--- src/rtl/decode_stage.sv ---
// RV32I decode stage: single-entry pipeline register between fetch and execute.
// Produces the ALUOp/Funct3/Funct7 bundle consumed by alucontroller.
module decode_stage #(
  parameter int DATA_WIDTH = 32
) (
  input  logic                  clk,
  input  logic                  rst,
  input  logic                  flush,
  input  logic                  in_valid,
  output logic                  in_ready,
  input  logic [31:0]           in_instr,
  input  logic [DATA_WIDTH-1:0] in_pc,
  output logic                  out_valid,
  input  logic                  out_ready,
  output logic [DATA_WIDTH-1:0] out_pc,
  output logic [2:0]            ALUOp,
  output logic [2:0]            Funct3,
  output logic [6:0]            Funct7,
  output logic [4:0]            rs1,
  output logic [4:0]            rs2,
  output logic [4:0]            rd,
  output logic [DATA_WIDTH-1:0] imm,
  output logic                  alu_src_imm,
  output logic                  reg_write,
  output logic                  mem_read,
  output logic                  mem_write,
  output logic                  branch,
  output logic                  jump,
  output logic                  illegal
);

  localparam logic [6:0] OPC_OP     = 7'b0110011;
  localparam logic [6:0] OPC_OP_IMM = 7'b0010011;
  localparam logic [6:0] OPC_LOAD   = 7'b0000011;
  localparam logic [6:0] OPC_STORE  = 7'b0100011;
  localparam logic [6:0] OPC_BRANCH = 7'b1100011;
  localparam logic [6:0] OPC_JAL    = 7'b1101111;
  localparam logic [6:0] OPC_JALR   = 7'b1100111;
  localparam logic [6:0] OPC_LUI    = 7'b0110111;
  localparam logic [6:0] OPC_AUIPC  = 7'b0010111;

  localparam logic [2:0] ALU_ADD    = 3'd0;
  localparam logic [2:0] ALU_BRANCH = 3'd1;
  localparam logic [2:0] ALU_RTYPE  = 3'd2;
  localparam logic [2:0] ALU_ITYPE  = 3'd3;
  localparam logic [2:0] ALU_PASS   = 3'd4;

  logic                  load;
  logic [DATA_WIDTH-1:0] imm_i, imm_s, imm_b, imm_u, imm_j;

  logic [2:0]            aluop_next;
  logic [6:0]            funct7_next;
  logic [4:0]            rs2_next;
  logic [DATA_WIDTH-1:0] imm_next;
  logic                  alu_src_imm_next;
  logic                  reg_write_next;
  logic                  mem_read_next;
  logic                  mem_write_next;
  logic                  branch_next;
  logic                  jump_next;
  logic                  illegal_next;

  assign in_ready = !out_valid || out_ready;
  assign load     = in_valid && in_ready && !flush;

  // Bit 31 is the sign bit of every immediate format.
  assign imm_i = {{(DATA_WIDTH-12){in_instr[31]}}, in_instr[31:20]};
  assign imm_s = {{(DATA_WIDTH-12){in_instr[31]}}, in_instr[31:25], in_instr[11:7]};
  assign imm_b = {{(DATA_WIDTH-12){in_instr[31]}}, in_instr[7], in_instr[30:25],
                  in_instr[11:8], 1'b0};
  assign imm_u = {{(DATA_WIDTH-31){in_instr[31]}}, in_instr[30:12], 12'b0};
  assign imm_j = {{(DATA_WIDTH-20){in_instr[31]}}, in_instr[19:12], in_instr[20],
                  in_instr[30:21], 1'b0};

  always_comb begin
    aluop_next       = ALU_ADD;
    funct7_next      = '0;
    rs2_next         = '0;
    imm_next         = '0;
    alu_src_imm_next = 1'b0;
    reg_write_next   = 1'b0;
    mem_read_next    = 1'b0;
    mem_write_next   = 1'b0;
    branch_next      = 1'b0;
    jump_next        = 1'b0;
    illegal_next     = 1'b0;
    case (in_instr[6:0])
      OPC_OP: begin
        aluop_next     = ALU_RTYPE;
        funct7_next    = in_instr[31:25];
        rs2_next       = in_instr[24:20];
        reg_write_next = 1'b1;
      end
      OPC_OP_IMM: begin
        // funct7 stays visible so SRAI can be told apart from SRLI
        aluop_next       = ALU_ITYPE;
        funct7_next      = in_instr[31:25];
        imm_next         = imm_i;
        alu_src_imm_next = 1'b1;
        reg_write_next   = 1'b1;
      end
      OPC_LOAD: begin
        imm_next         = imm_i;
        alu_src_imm_next = 1'b1;
        mem_read_next    = 1'b1;
        reg_write_next   = 1'b1;
      end
      OPC_STORE: begin
        rs2_next         = in_instr[24:20];
        imm_next         = imm_s;
        alu_src_imm_next = 1'b1;
        mem_write_next   = 1'b1;
      end
      OPC_BRANCH: begin
        aluop_next  = ALU_BRANCH;
        rs2_next    = in_instr[24:20];
        imm_next    = imm_b;
        branch_next = 1'b1;
      end
      OPC_JAL: begin
        imm_next       = imm_j;
        jump_next      = 1'b1;
        reg_write_next = 1'b1;
      end
      OPC_JALR: begin
        imm_next         = imm_i;
        alu_src_imm_next = 1'b1;
        jump_next        = 1'b1;
        reg_write_next   = 1'b1;
      end
      OPC_LUI: begin
        aluop_next       = ALU_PASS;
        imm_next         = imm_u;
        alu_src_imm_next = 1'b1;
        reg_write_next   = 1'b1;
      end
      OPC_AUIPC: begin
        imm_next         = imm_u;
        alu_src_imm_next = 1'b1;
        reg_write_next   = 1'b1;
      end
      default: illegal_next = 1'b1;
    endcase
    if (in_instr[11:7] == 5'd0) reg_write_next = 1'b0;
  end

  always_ff @(posedge clk) begin
    if (rst) begin
      out_valid   <= 1'b0;
      out_pc      <= '0;
      ALUOp       <= '0;
      Funct3      <= '0;
      Funct7      <= '0;
      rs1         <= '0;
      rs2         <= '0;
      rd          <= '0;
      imm         <= '0;
      alu_src_imm <= 1'b0;
      reg_write   <= 1'b0;
      mem_read    <= 1'b0;
      mem_write   <= 1'b0;
      branch      <= 1'b0;
      jump        <= 1'b0;
      illegal     <= 1'b0;
    end else if (flush) begin
      out_valid <= 1'b0;
    end else if (load) begin
      out_valid   <= 1'b1;
      out_pc      <= in_pc;
      ALUOp       <= aluop_next;
      Funct3      <= in_instr[14:12];
      Funct7      <= funct7_next;
      rs1         <= in_instr[19:15];
      rs2         <= rs2_next;
      rd          <= in_instr[11:7];
      imm         <= imm_next;
      alu_src_imm <= alu_src_imm_next;
      reg_write   <= reg_write_next;
      mem_read    <= mem_read_next;
      mem_write   <= mem_write_next;
      branch      <= branch_next;
      jump        <= jump_next;
      illegal     <= illegal_next;
    end else if (out_ready) begin
      out_valid <= 1'b0;
    end
  end

endmodule

--- config.mk ---
export PLATFORM = asap7
export DESIGN_NAME = decode_stage
export DESIGN_NICKNAME = d
export VERILOG_FILES = /design/src/rtl/decode_stage.sv
export SDC_FILE = /design/constraint.sdc
export NUM_CORES = 1
export LEC_CHECK = 0
export BUFFER_PORTS_ARGS = -buffer_cell BUFx3_ASAP7_75t_R
export CAP_MARGIN = 20
export CORE_MARGIN = 3
export CORE_UTILIZATION = 25
export CORNER = TC
export CTS_CLUSTER_DIAMETER = 40
export CTS_CLUSTER_SIZE = 40
export DETAILED_ROUTE_END_ITERATION = 10
export PLACE_DENSITY = 0.47
export SYNTH_ARGS = -nofsm -noshare
export SYNTH_HDL_FRONTEND = slang
export SYNTH_SLANG_ARGS = --single-unit
--- constraint.sdc ---
# times in ps, capacitances in fF
create_clock -name clk -period 702 [get_ports clk]
set_clock_uncertainty 15 [all_clocks]
set_input_delay 35.1 -clock clk [delete_from_list [all_inputs] [get_ports clk]]
set_output_delay 35.1 -clock clk [all_outputs]
set_load 3 [all_outputs]
# Word-level counts from Yosys, hierarchy flattened
# Index checks and enable logic that the tools add are counted.
# word_totals
regBits,100
word_cells,57
out_inout_bits,101
# classes
reduce_logical,17
mux,14
n_eq_ne,9
n_bitwise,1
# op_table
operator,count
32-bit case mux with 5 select lines,1
7-bit by 6-bit equality test with 1-bit output (second input constant),3
7-bit equality test (second input constant),3
7-bit by 5-bit equality test with 1-bit output (second input constant),2
3-bit case mux with 4 select lines,1
1-bit 2-to-1 mux,10
9-bit OR reduction,1
2-bit OR reduction,4
7-bit by 2-bit equality test with 1-bit output (second input constant),1
7-bit 2-to-1 mux,1
7-bit OR reduction,1
3-bit OR reduction,2
6-bit OR reduction,1
5-bit logical NOT,1
5-bit 2-to-1 mux,1
1-bit logical AND,2
1-bit logical NOT,2
2-bit AND reduction,1
2-bit nonzero test,1
1-bit logical OR,1
1-bit NOT,1

# Longest topological paths before layout
# Gate-level depths: netlist (run 1).
# logic_depth
word_depth,5
depth_mapped,7

# Least setup slack after synthesis (run 1)
# No wires, ideal clock.
# synth_timing
kind,reg-to-reg
startpoint,register out_valid
endpoint,register imm[21]
path_buffers,2
stages_incl_launch_ff,8
period_less_slack_ps,267.2
setup_time_ps,19.9
slack_ps,434.8
t_required_ps,667.1
arrival_time_ps,232.3
cell_sequence,DFFHQNx1 > NOR2x2 > INVx3 > BUFx12f > AND4x2 > OA31x2 > BUFx6f > OA31x2
# synth_via
elab_chain_cells,5
# synth_rtl
item,line,rtl
start: declaration,13,"output logic out_valid,"
start signal: assignment,149,out_valid <= 1'b0;
start signal: assignment,166,out_valid <= 1'b0;
start signal: assignment,168,out_valid <= 1'b1;
1-bit logical NOT,63,assign in_ready = !out_valid || out_ready;
1-bit logical OR,63,
named net in_ready,10,"output logic in_ready,"
1-bit logical AND (2 in a row),64,assign load = in_valid && in_ready && !flush;
2-bit AND reduction (no source line),--,
end signal: assignment,176,imm <= imm_next;
end: declaration,22,"output logic [DATA_WIDTH-1:0] imm,"
# The timed path passes the listed nets, and every way through them passes these cells.
# A chain may end at the register's enable or synchronous reset.

# Worst setup path in the final report (run 1)
# layout_timing
startpoint,register out_valid
endpoint,register imm[18]
# layout_via
elab_chain_cells,5
# layout_rtl
item,line
1-bit logical NOT,63
1-bit logical OR,63
1-bit logical AND (2 in a row),64
2-bit AND reduction (no source line),--
# No other way between the ends.

==> flow_summary_export.csv, run 1 <==
group,metric,value,unit
grt,gr-total-overflow,0,
route,wl_per_cell,2.581,um
cells_and_area,antenna_cells,0,
cells_and_area,final_common_cell,"BUFx3",
logic_synthesis,synth-compound-area-share,26.83,%
logic_synthesis,ys_seq_elements,100,
logic_synthesis,syn_area_per_cell,0.1310,um2
floorplan,num_rows,60,
sta,slew_viol_final,0,
critical_path,cp_slowest_stage_delay,87,ps
route,vias_per_cell,6.334,
place,gp_congestion,0.5264,
cells_and_area,final_cell_mix,"BUFx3, INVx1, DFFHQNx1, BUFx2, OA211x2",
sta,relSlewSlack,45.68,%
cells_and_area,num-nets-final,822,
route,via_count,5561,
sta,setup_viol,0,
logic_synthesis,ys_seq_area_share,41.85,%
route,wl,2266,um
floorplan,start_util,25.86,%
clocking,clk_pin_slew,34,ps
grt,track_usage,5.164,%
clocking,insertion_delay,67,ps
critical_path,crit_family,"simple AND/OR/NAND/NOR gates",
power_and_ir_drop,p_leak,95.49,nW
cells_and_area,drive_gt1_share,63.98,%
route,wl_m2,858,um
clocking,numCtsBuffers,9,
floorplan,die_y,22.69,um
clocking,cts_htree_levels,3,
critical_path,r2r-start,"out_valid",
critical_path,crit_type,"flop to flop",
power_and_ir_drop,ir_worst_vdd,1.560,mV
logic_synthesis,synth_ff_type,"DFFHQNx1",
cells_and_area,area_growth,33.65,%
sta,rsz0062_at_grt,"no",
power_and_ir_drop,power_density,3816,nW/um2
grt,grt_max_degree,74,
clocking,cts_sinks,100,
logic_synthesis,synth_comb_area_leader,"compound AO/OA/AOI/OAI gates",
critical_path,critical_path_required,743,ps
critical_path,critPathLaunchType,"flop",
floorplan,ios,170,
critical_path,worstPathMaxFanout,57,
logic_synthesis,netlist_instances,532,
clocking,cts_buffer_depth,2,
sta,min_period_over_period,55.97,%
logic_synthesis,syn_nets,601,
route,dr_wl_m3,890,um
route,route.m4.wl,357,um
clocking,cts-root-buf,"BUFx4",
sta,worst_slew_pin_slew,173.8,ps
logic_synthesis,yosys_warnings,1,
clocking,cts_tree,"built",
critical_path,cp.arrival,434,ps
place,dp_hpwl,1704,um
floorplan,die_area,515.0,um2
sta,hold_viol_final,0,
route,drc,0,
hold_path,min_from,"in_instr[22]",
critical_path,cp-end-kind,"flop",
grt,grt_pass1_wl,3243,um
logic_synthesis,synthAdderAreaFrac,0,%
floorplan,dieWidth,22.69,um
logic_synthesis,synth-async-reset-ratio,0,%
route,drtAntennaViolNets,0,
place,place_inst,784,
route,first_iter_violations,159,
sta,layout_min_cycle_time,392.9,ps
job,cap_viol_max_count,0,
critical_path,crit_chain,"NOR2x2 -> INVx3 -> AND3x1 -> BUFx3 -> OA21x2 -> OA31x2",
cells_and_area,fin_util,34.56,%
hold_path,hp-class,"primary input to flop",
logic_synthesis,syn-cell-area,69.68,um2
critical_path,critPathBufInv,2,
cells_and_area,fin_cells,878,
place,port_buffers,169,
sta,setup_tns,0,ps
critical_path,crit_start,"out_valid",
critical_path,crit_path_top_delay_cell,"AND3x1",
logic_synthesis,synth_cell_types,24,
sta,fmax,2545,MHz
floorplan,core_area,269.4,um2
logic_synthesis,synthSimpleGateAreaFrac,19.67,%
run_status,run_status,"complete, no violations",
grt,grt_pass1_vias,5310,
logic_synthesis,synthXorXnorAreaFrac,0,%
route,drtPass1Iterations,4,
==> worst reg2reg max path: stages (launching register included) <==
cell,delay (ps)
DFFHQNx1,66
NOR2x2,21
INVx3,19
AND3x1,87
BUFx3,75
OA21x2,70
OA31x2,28
==> cells in the mapped netlist (5+ instances only) <==
| master | n | area, um2 |
|---|---|---|
| DFFHQNx1 | 100 | 29.16 |
| OR2x2 | 41 | 3.587 |
| AO32x1 | 10 | 1.166 |
| AND2x2 | 52 | 4.549 |
| NAND2x1 | 7 | 0.6124 |
| OA211x2 | 59 | 6.882 |
| BUFx2 | 32 | 2.333 |
| OA31x2 | 36 | 7.873 |
| INVx1 | 106 | 4.636 |
| AND4x1 | 12 | 1.225 |
| OA21x2 | 26 | 2.654 |
| AND3x1 | 28 | 2.449 |
| BUFx3 | 5 | 0.4374 |
==> flip-flops by register name, indices dropped and copies added, names as in the netlist <==
register	flops
alu_src_imm	1
mem_write	1
rs1	5
rs2	5
branch	1
mem_read	1
jump	1
rd	5
illegal	1
out_valid	1
reg_write	1
out_pc	32
ALUOp	3
Funct3	3
imm	32
Funct7	7
==> logic make-up after synthesis <==
| logic type | after synthesis |
|---|---|
| and+or+nand+nor | 152 |
| buffers and inverters | 148 |
| DFF | 100 |
| AOI/OAI and AO/OA | 132 |
==> routing by layer <==
metal	track usage, %	part of all wire, %	vias to the layer above
M5	2.211	7.0	2
M4	4.225	16	84
M6	0	0	0
M3	8.663	39	360
M7	0	0	-
M1	-	-	2210
M2	10.60	38	2905
==> report_power, final <==
group	leakage, nW	total (mW)	switching (mW)	internal [mW]
combinational	70.5	0.0643	0.0312	0.0331
clock	2.79	0.114	0.0654	0.0484
sequential	22.2	0.177	0.00200	0.175
total	95.5	0.355	0.0986	0.257
==> stage by stage <==
| step | total power [mW] | cell area (um2) | hold slack, ps | setup WS, ps |
|---|---|---|---|---|
| 6_report | 0.3553 | 93.12 | 4.328 | 309.1 |
| 3_5_place_dp | 0.2422 | 84.91 | 32.58 | 313.6 |
| 3_3_place_gp | 0.2420 | 84.91 | 32.65 | 320.3 |
| 5_1_grt | 0.3674 | 93.12 | 0.4220 | 298.4 |
| 4_1_cts | 0.3583 | 92.39 | 0.07157 | 313.4 |
| 2_1_floorplan | 0.2188 | 69.68 | 14.81 | 434.8 |
==> repair_timing <==
item / 4_1_cts / 5_1_grt
setup buffers: 0 / 0
endpoints found under the hold margin: 75 / 12
resized for setup: 0 / 0
hold buffers: 68 / 10
==> path summary, 6_finish.rpt <==
path                            slack, ps  cells past startpoint        end
worst max-delay path                  309                      6    imm[18]
worst min-delay path                    4                      4     rs2[2]
worst max register to register        309                      6    imm[18]
worst min register to register         60                      2  mem_write
==> cell type report <==
cell class / count / area (um2)
Clock inverter: 5 / 0.9623
Sequential cell: 100 / 29.16
Clock buffer: 11 / 1.560
Multi-Input combinational cell: 284 / 32.40
Timing Repair Buffer: 251 / 20.82
Tap cell: 120 / 3.499
Fill cell: 1267 / 176.3
Inverter: 107 / 4.724
Power figures use the tool's default switching activity.
==> run 2: changes to the inputs <==
--- a/config.mk
+++ b/config.mk
@@ -5,6 +5,7 @@
 export SDC_FILE = /design/constraint.sdc
 export NUM_CORES = 1
 export LEC_CHECK = 0
+export ABC_AREA = 1
 export BUFFER_PORTS_ARGS = -buffer_cell BUFx3_ASAP7_75t_R
 export CAP_MARGIN = 20
 export CORE_MARGIN = 3
@@ -13,7 +14,7 @@
 export CTS_CLUSTER_DIAMETER = 40
 export CTS_CLUSTER_SIZE = 40
 export DETAILED_ROUTE_END_ITERATION = 10
-export PLACE_DENSITY = 0.47
+export PLACE_DENSITY = 0.49
 export SYNTH_ARGS = -nofsm -noshare
 export SYNTH_HDL_FRONTEND = slang
 export SYNTH_SLANG_ARGS = --single-unit
==> constraint.sdc (replaced) <==
# times in ps, capacitances in fF
create_clock -name clk -period 360 [get_ports clk]
set_clock_uncertainty 15 [all_clocks]
set_input_delay 18 -clock clk [delete_from_list [all_inputs] [get_ports clk]]
set_output_delay 18 -clock clk [all_outputs]
set_load 3 [all_outputs]
==> flow_summary_export.csv, run 2 <==
group,metric,value,unit
run_status,run_status,"complete, no violations",
sta,setup_viol,0,
logic_synthesis,syn-cell-area,69.97,um2
job,cap_viol_max_count,0,
grt,grt_pass1_wl,3318,um
logic_synthesis,syn_nets,635,
sta,min_period_over_period,82.44,%
power_and_ir_drop,power_switching,0.2058,mW
place,port_buffers,169,
grt,grt_use_m4,3.799,%
power_and_ir_drop,power.internal,0.5816,mW
clocking,clk_pin_slew,31,ps
sta,hold_viol_final,0,
grt,grt_max_degree,67,
floorplan,dieWidth,22.73,um
cells_and_area,num-nets-final,988,
place,gp_congestion,0.5124,
route,drtPass1Iterations,4,
logic_synthesis,yosys-top-cells-area,"DFFHQNx1, OA21x2, AOI21x1",
clocking,cts_setup_buffers,0,
power_and_ir_drop,clockPowerShare,34.4,%
clocking,insertion_delay,67,ps
sta,fmax,3369,MHz
logic_synthesis,synth_top_area_share,41.68,%
route,wl_m2,905,um
grt,track_usage,5.247,%
floorplan,die_area,516.6,um2
cells_and_area,antenna_cells,0,
grt,gr-total-overflow,0,
cells_and_area,final_area,103.1,um2
critical_path,cp.arrival,338,ps
logic_synthesis,ys_seq_elements,100,
route,first_iter_violations,51,
clocking,cts_buffer_depth,2,
floorplan,ios,170,
logic_synthesis,synth_top_cell_by_area,"DFFHQNx1",
route,dr_wl_m3,932,um
logic_synthesis,netlist_instances,566,
floorplan,num_rows,61,
clocking,cts_htree_levels,3,
critical_path,critical_path_required,401,ps
cells_and_area,final_cell_mix,"BUFx2, BUFx3, INVx1, DFFHQNx1, OA21x2",
route,route.m4.wl,366,um
route,drtAntennaViolNets,0,
sta,slew_viol_final,0,
grt,m2_usage,11.47,%
sta,whs,2.041,ps
logic_synthesis,syn_area_per_cell,0.1236,um2
power_and_ir_drop,swShare,26.14,%
cells_and_area,drive_gt1_share,55.09,%
critical_path,critPathLaunchType,"flop",
power_and_ir_drop,ir_worst_vdd,3.878,mV
floorplan,start_util,25.46,%
logic_synthesis,synth_common_cells,"INVx1, DFFHQNx1, OA21x2, NOR2x1, AOI21x1",
route,wl,2321,um
cells_and_area,area_growth,47.30,%
logic_synthesis,synth-async-reset-ratio,0,%
route,via_count,5964,
floorplan,core_area,274.8,um2
route,drc,0,
logic_synthesis,synth_cell_types,22,
clocking,numCtsBuffers,9,
critical_path,crit_type,"flop to flop",
cells_and_area,reg.largest.list,"imm (32), out_pc (32), Funct7 (7)",
logic_synthesis,yosys_warnings,1,
power_and_ir_drop,pwr-share-comb,21.6,%
sta,setup_tns,0,ps
sta,relSlewSlack,61.59,%
clocking,cts_sinks,100,
floorplan,die_y,22.73,um
logic_synthesis,synth_most_common_cell,"INVx1",
sta,rsz0062_at_grt,"no",
power_and_ir_drop,power_density,7642,nW/um2
hold_path,hp-class,"primary input to flop",
logic_synthesis,synth_ff_type,"DFFHQNx1",
power_and_ir_drop,p_leak,104.4,nW
grt,use_m3,9.001,%
clocking,cts_tree,"built",
sta,worst_slew_pin_slew,122.9,ps
critical_path,worstPathMaxFanout,41,
logic_synthesis,ys_seq_area_share,41.68,%
critical_path,cp-end-kind,"flop",
clocking,cts-root-buf,"BUFx4",
cells_and_area,final_common_cell,"BUFx2",
place,placed_cell_area,86.15,um2
place,dp_hpwl,1718,um
clocking,cts.repair.resized,0,
sta,layout_min_cycle_time,296.8,ps
grt,grt_busiest_layer,"M2",
power_and_ir_drop,p_seq_share,44.1,%
grt,grt_pass1_vias,5506,
route,wl_per_cell,2.219,um
route,vias_per_cell,5.702,
==> run 2: area by class of cell <==
| class | instances | area (um2) |
|---|---|---|
| Clock inverter | 1 | 0.1021 |
| Clock buffer | 15 | 2.668 |
| Timing Repair Buffer | 371 | 29.86 |
| Fill cell | 1372 | 171.8 |
| Multi-Input combinational cell | 307 | 31.90 |
| Tap cell | 122 | 3.558 |
| Sequential cell | 100 | 29.16 |
| Inverter | 130 | 5.817 |
==> run 2: logic make-up after synthesis <==
logic type	share of synthesized area, %
flip-flops	41.68
buffers and inverters	12.73
AO/OA/AOI/OAI	29.67
AND/OR/NAND/NOR	15.92
==> run 2: what timing repair did <==
action                     4_1_cts  5_1_grt
hold endpoints to repair        97       19
hold buffers                   171       23
setup endpoints to repair        0        0
==> run 2: stage by stage <==
step	total power [mW]	worst slack [ps]	utilization (%)	std cells
after detailed placement	0.4963	74.31	31.35	836
after CTS	0.7907	64.11	36.89	1023
after global placement	0.4963	77.58	31.35	836
after global routing	0.8111	51.70	37.50	1046
after floorplan	0.4493	114.0	-	566
final	0.7876	63.21	37.50	1046
==> run 2: worst max-delay path, cell delays in order, from the launching register on <==
cell,delay (ps)
DFFHQNx1,66
NOR2x2,24
NOR2x2,47
BUFx6f,49
OA21x2,34
OA21x2,21
BUFx2,18
==> run 2: worst paths after layout <==
| kind | from | endpoint | slack, ps | depth (start not counted) |
|---|---|---|---|---|
| worst min register to register | branch | branch | 52 | 2 |
| worst max register to register | out_valid | out_pc[25] | 63 | 6 |
| worst max-delay path | out_valid | out_pc[25] | 63 | 6 |
| worst min-delay path | in_instr[2] | branch | 2 | 6 |
==> run 2: power by group through the flow <==
| stage | Clock [mW] | Sequential (mW) | Combinational [mW] |
|---|---|---|---|
| after floorplan | 0 | 0.361 | 0.0881 |
| after global routing | 0.284 | 0.348 | 0.179 |
| after CTS | 0.276 | 0.347 | 0.168 |
| after global placement | 0 | 0.362 | 0.135 |
| after detailed placement | 0 | 0.362 | 0.135 |
| final | 0.271 | 0.347 | 0.170 |
==> run 2: layer usage <==
layer	part of all wire, %	up-vias
M7	0	-
M6	0	0
M1	-	2465
M3	40	333
M5	5.0	0
M2	39	3093
M4	16	73
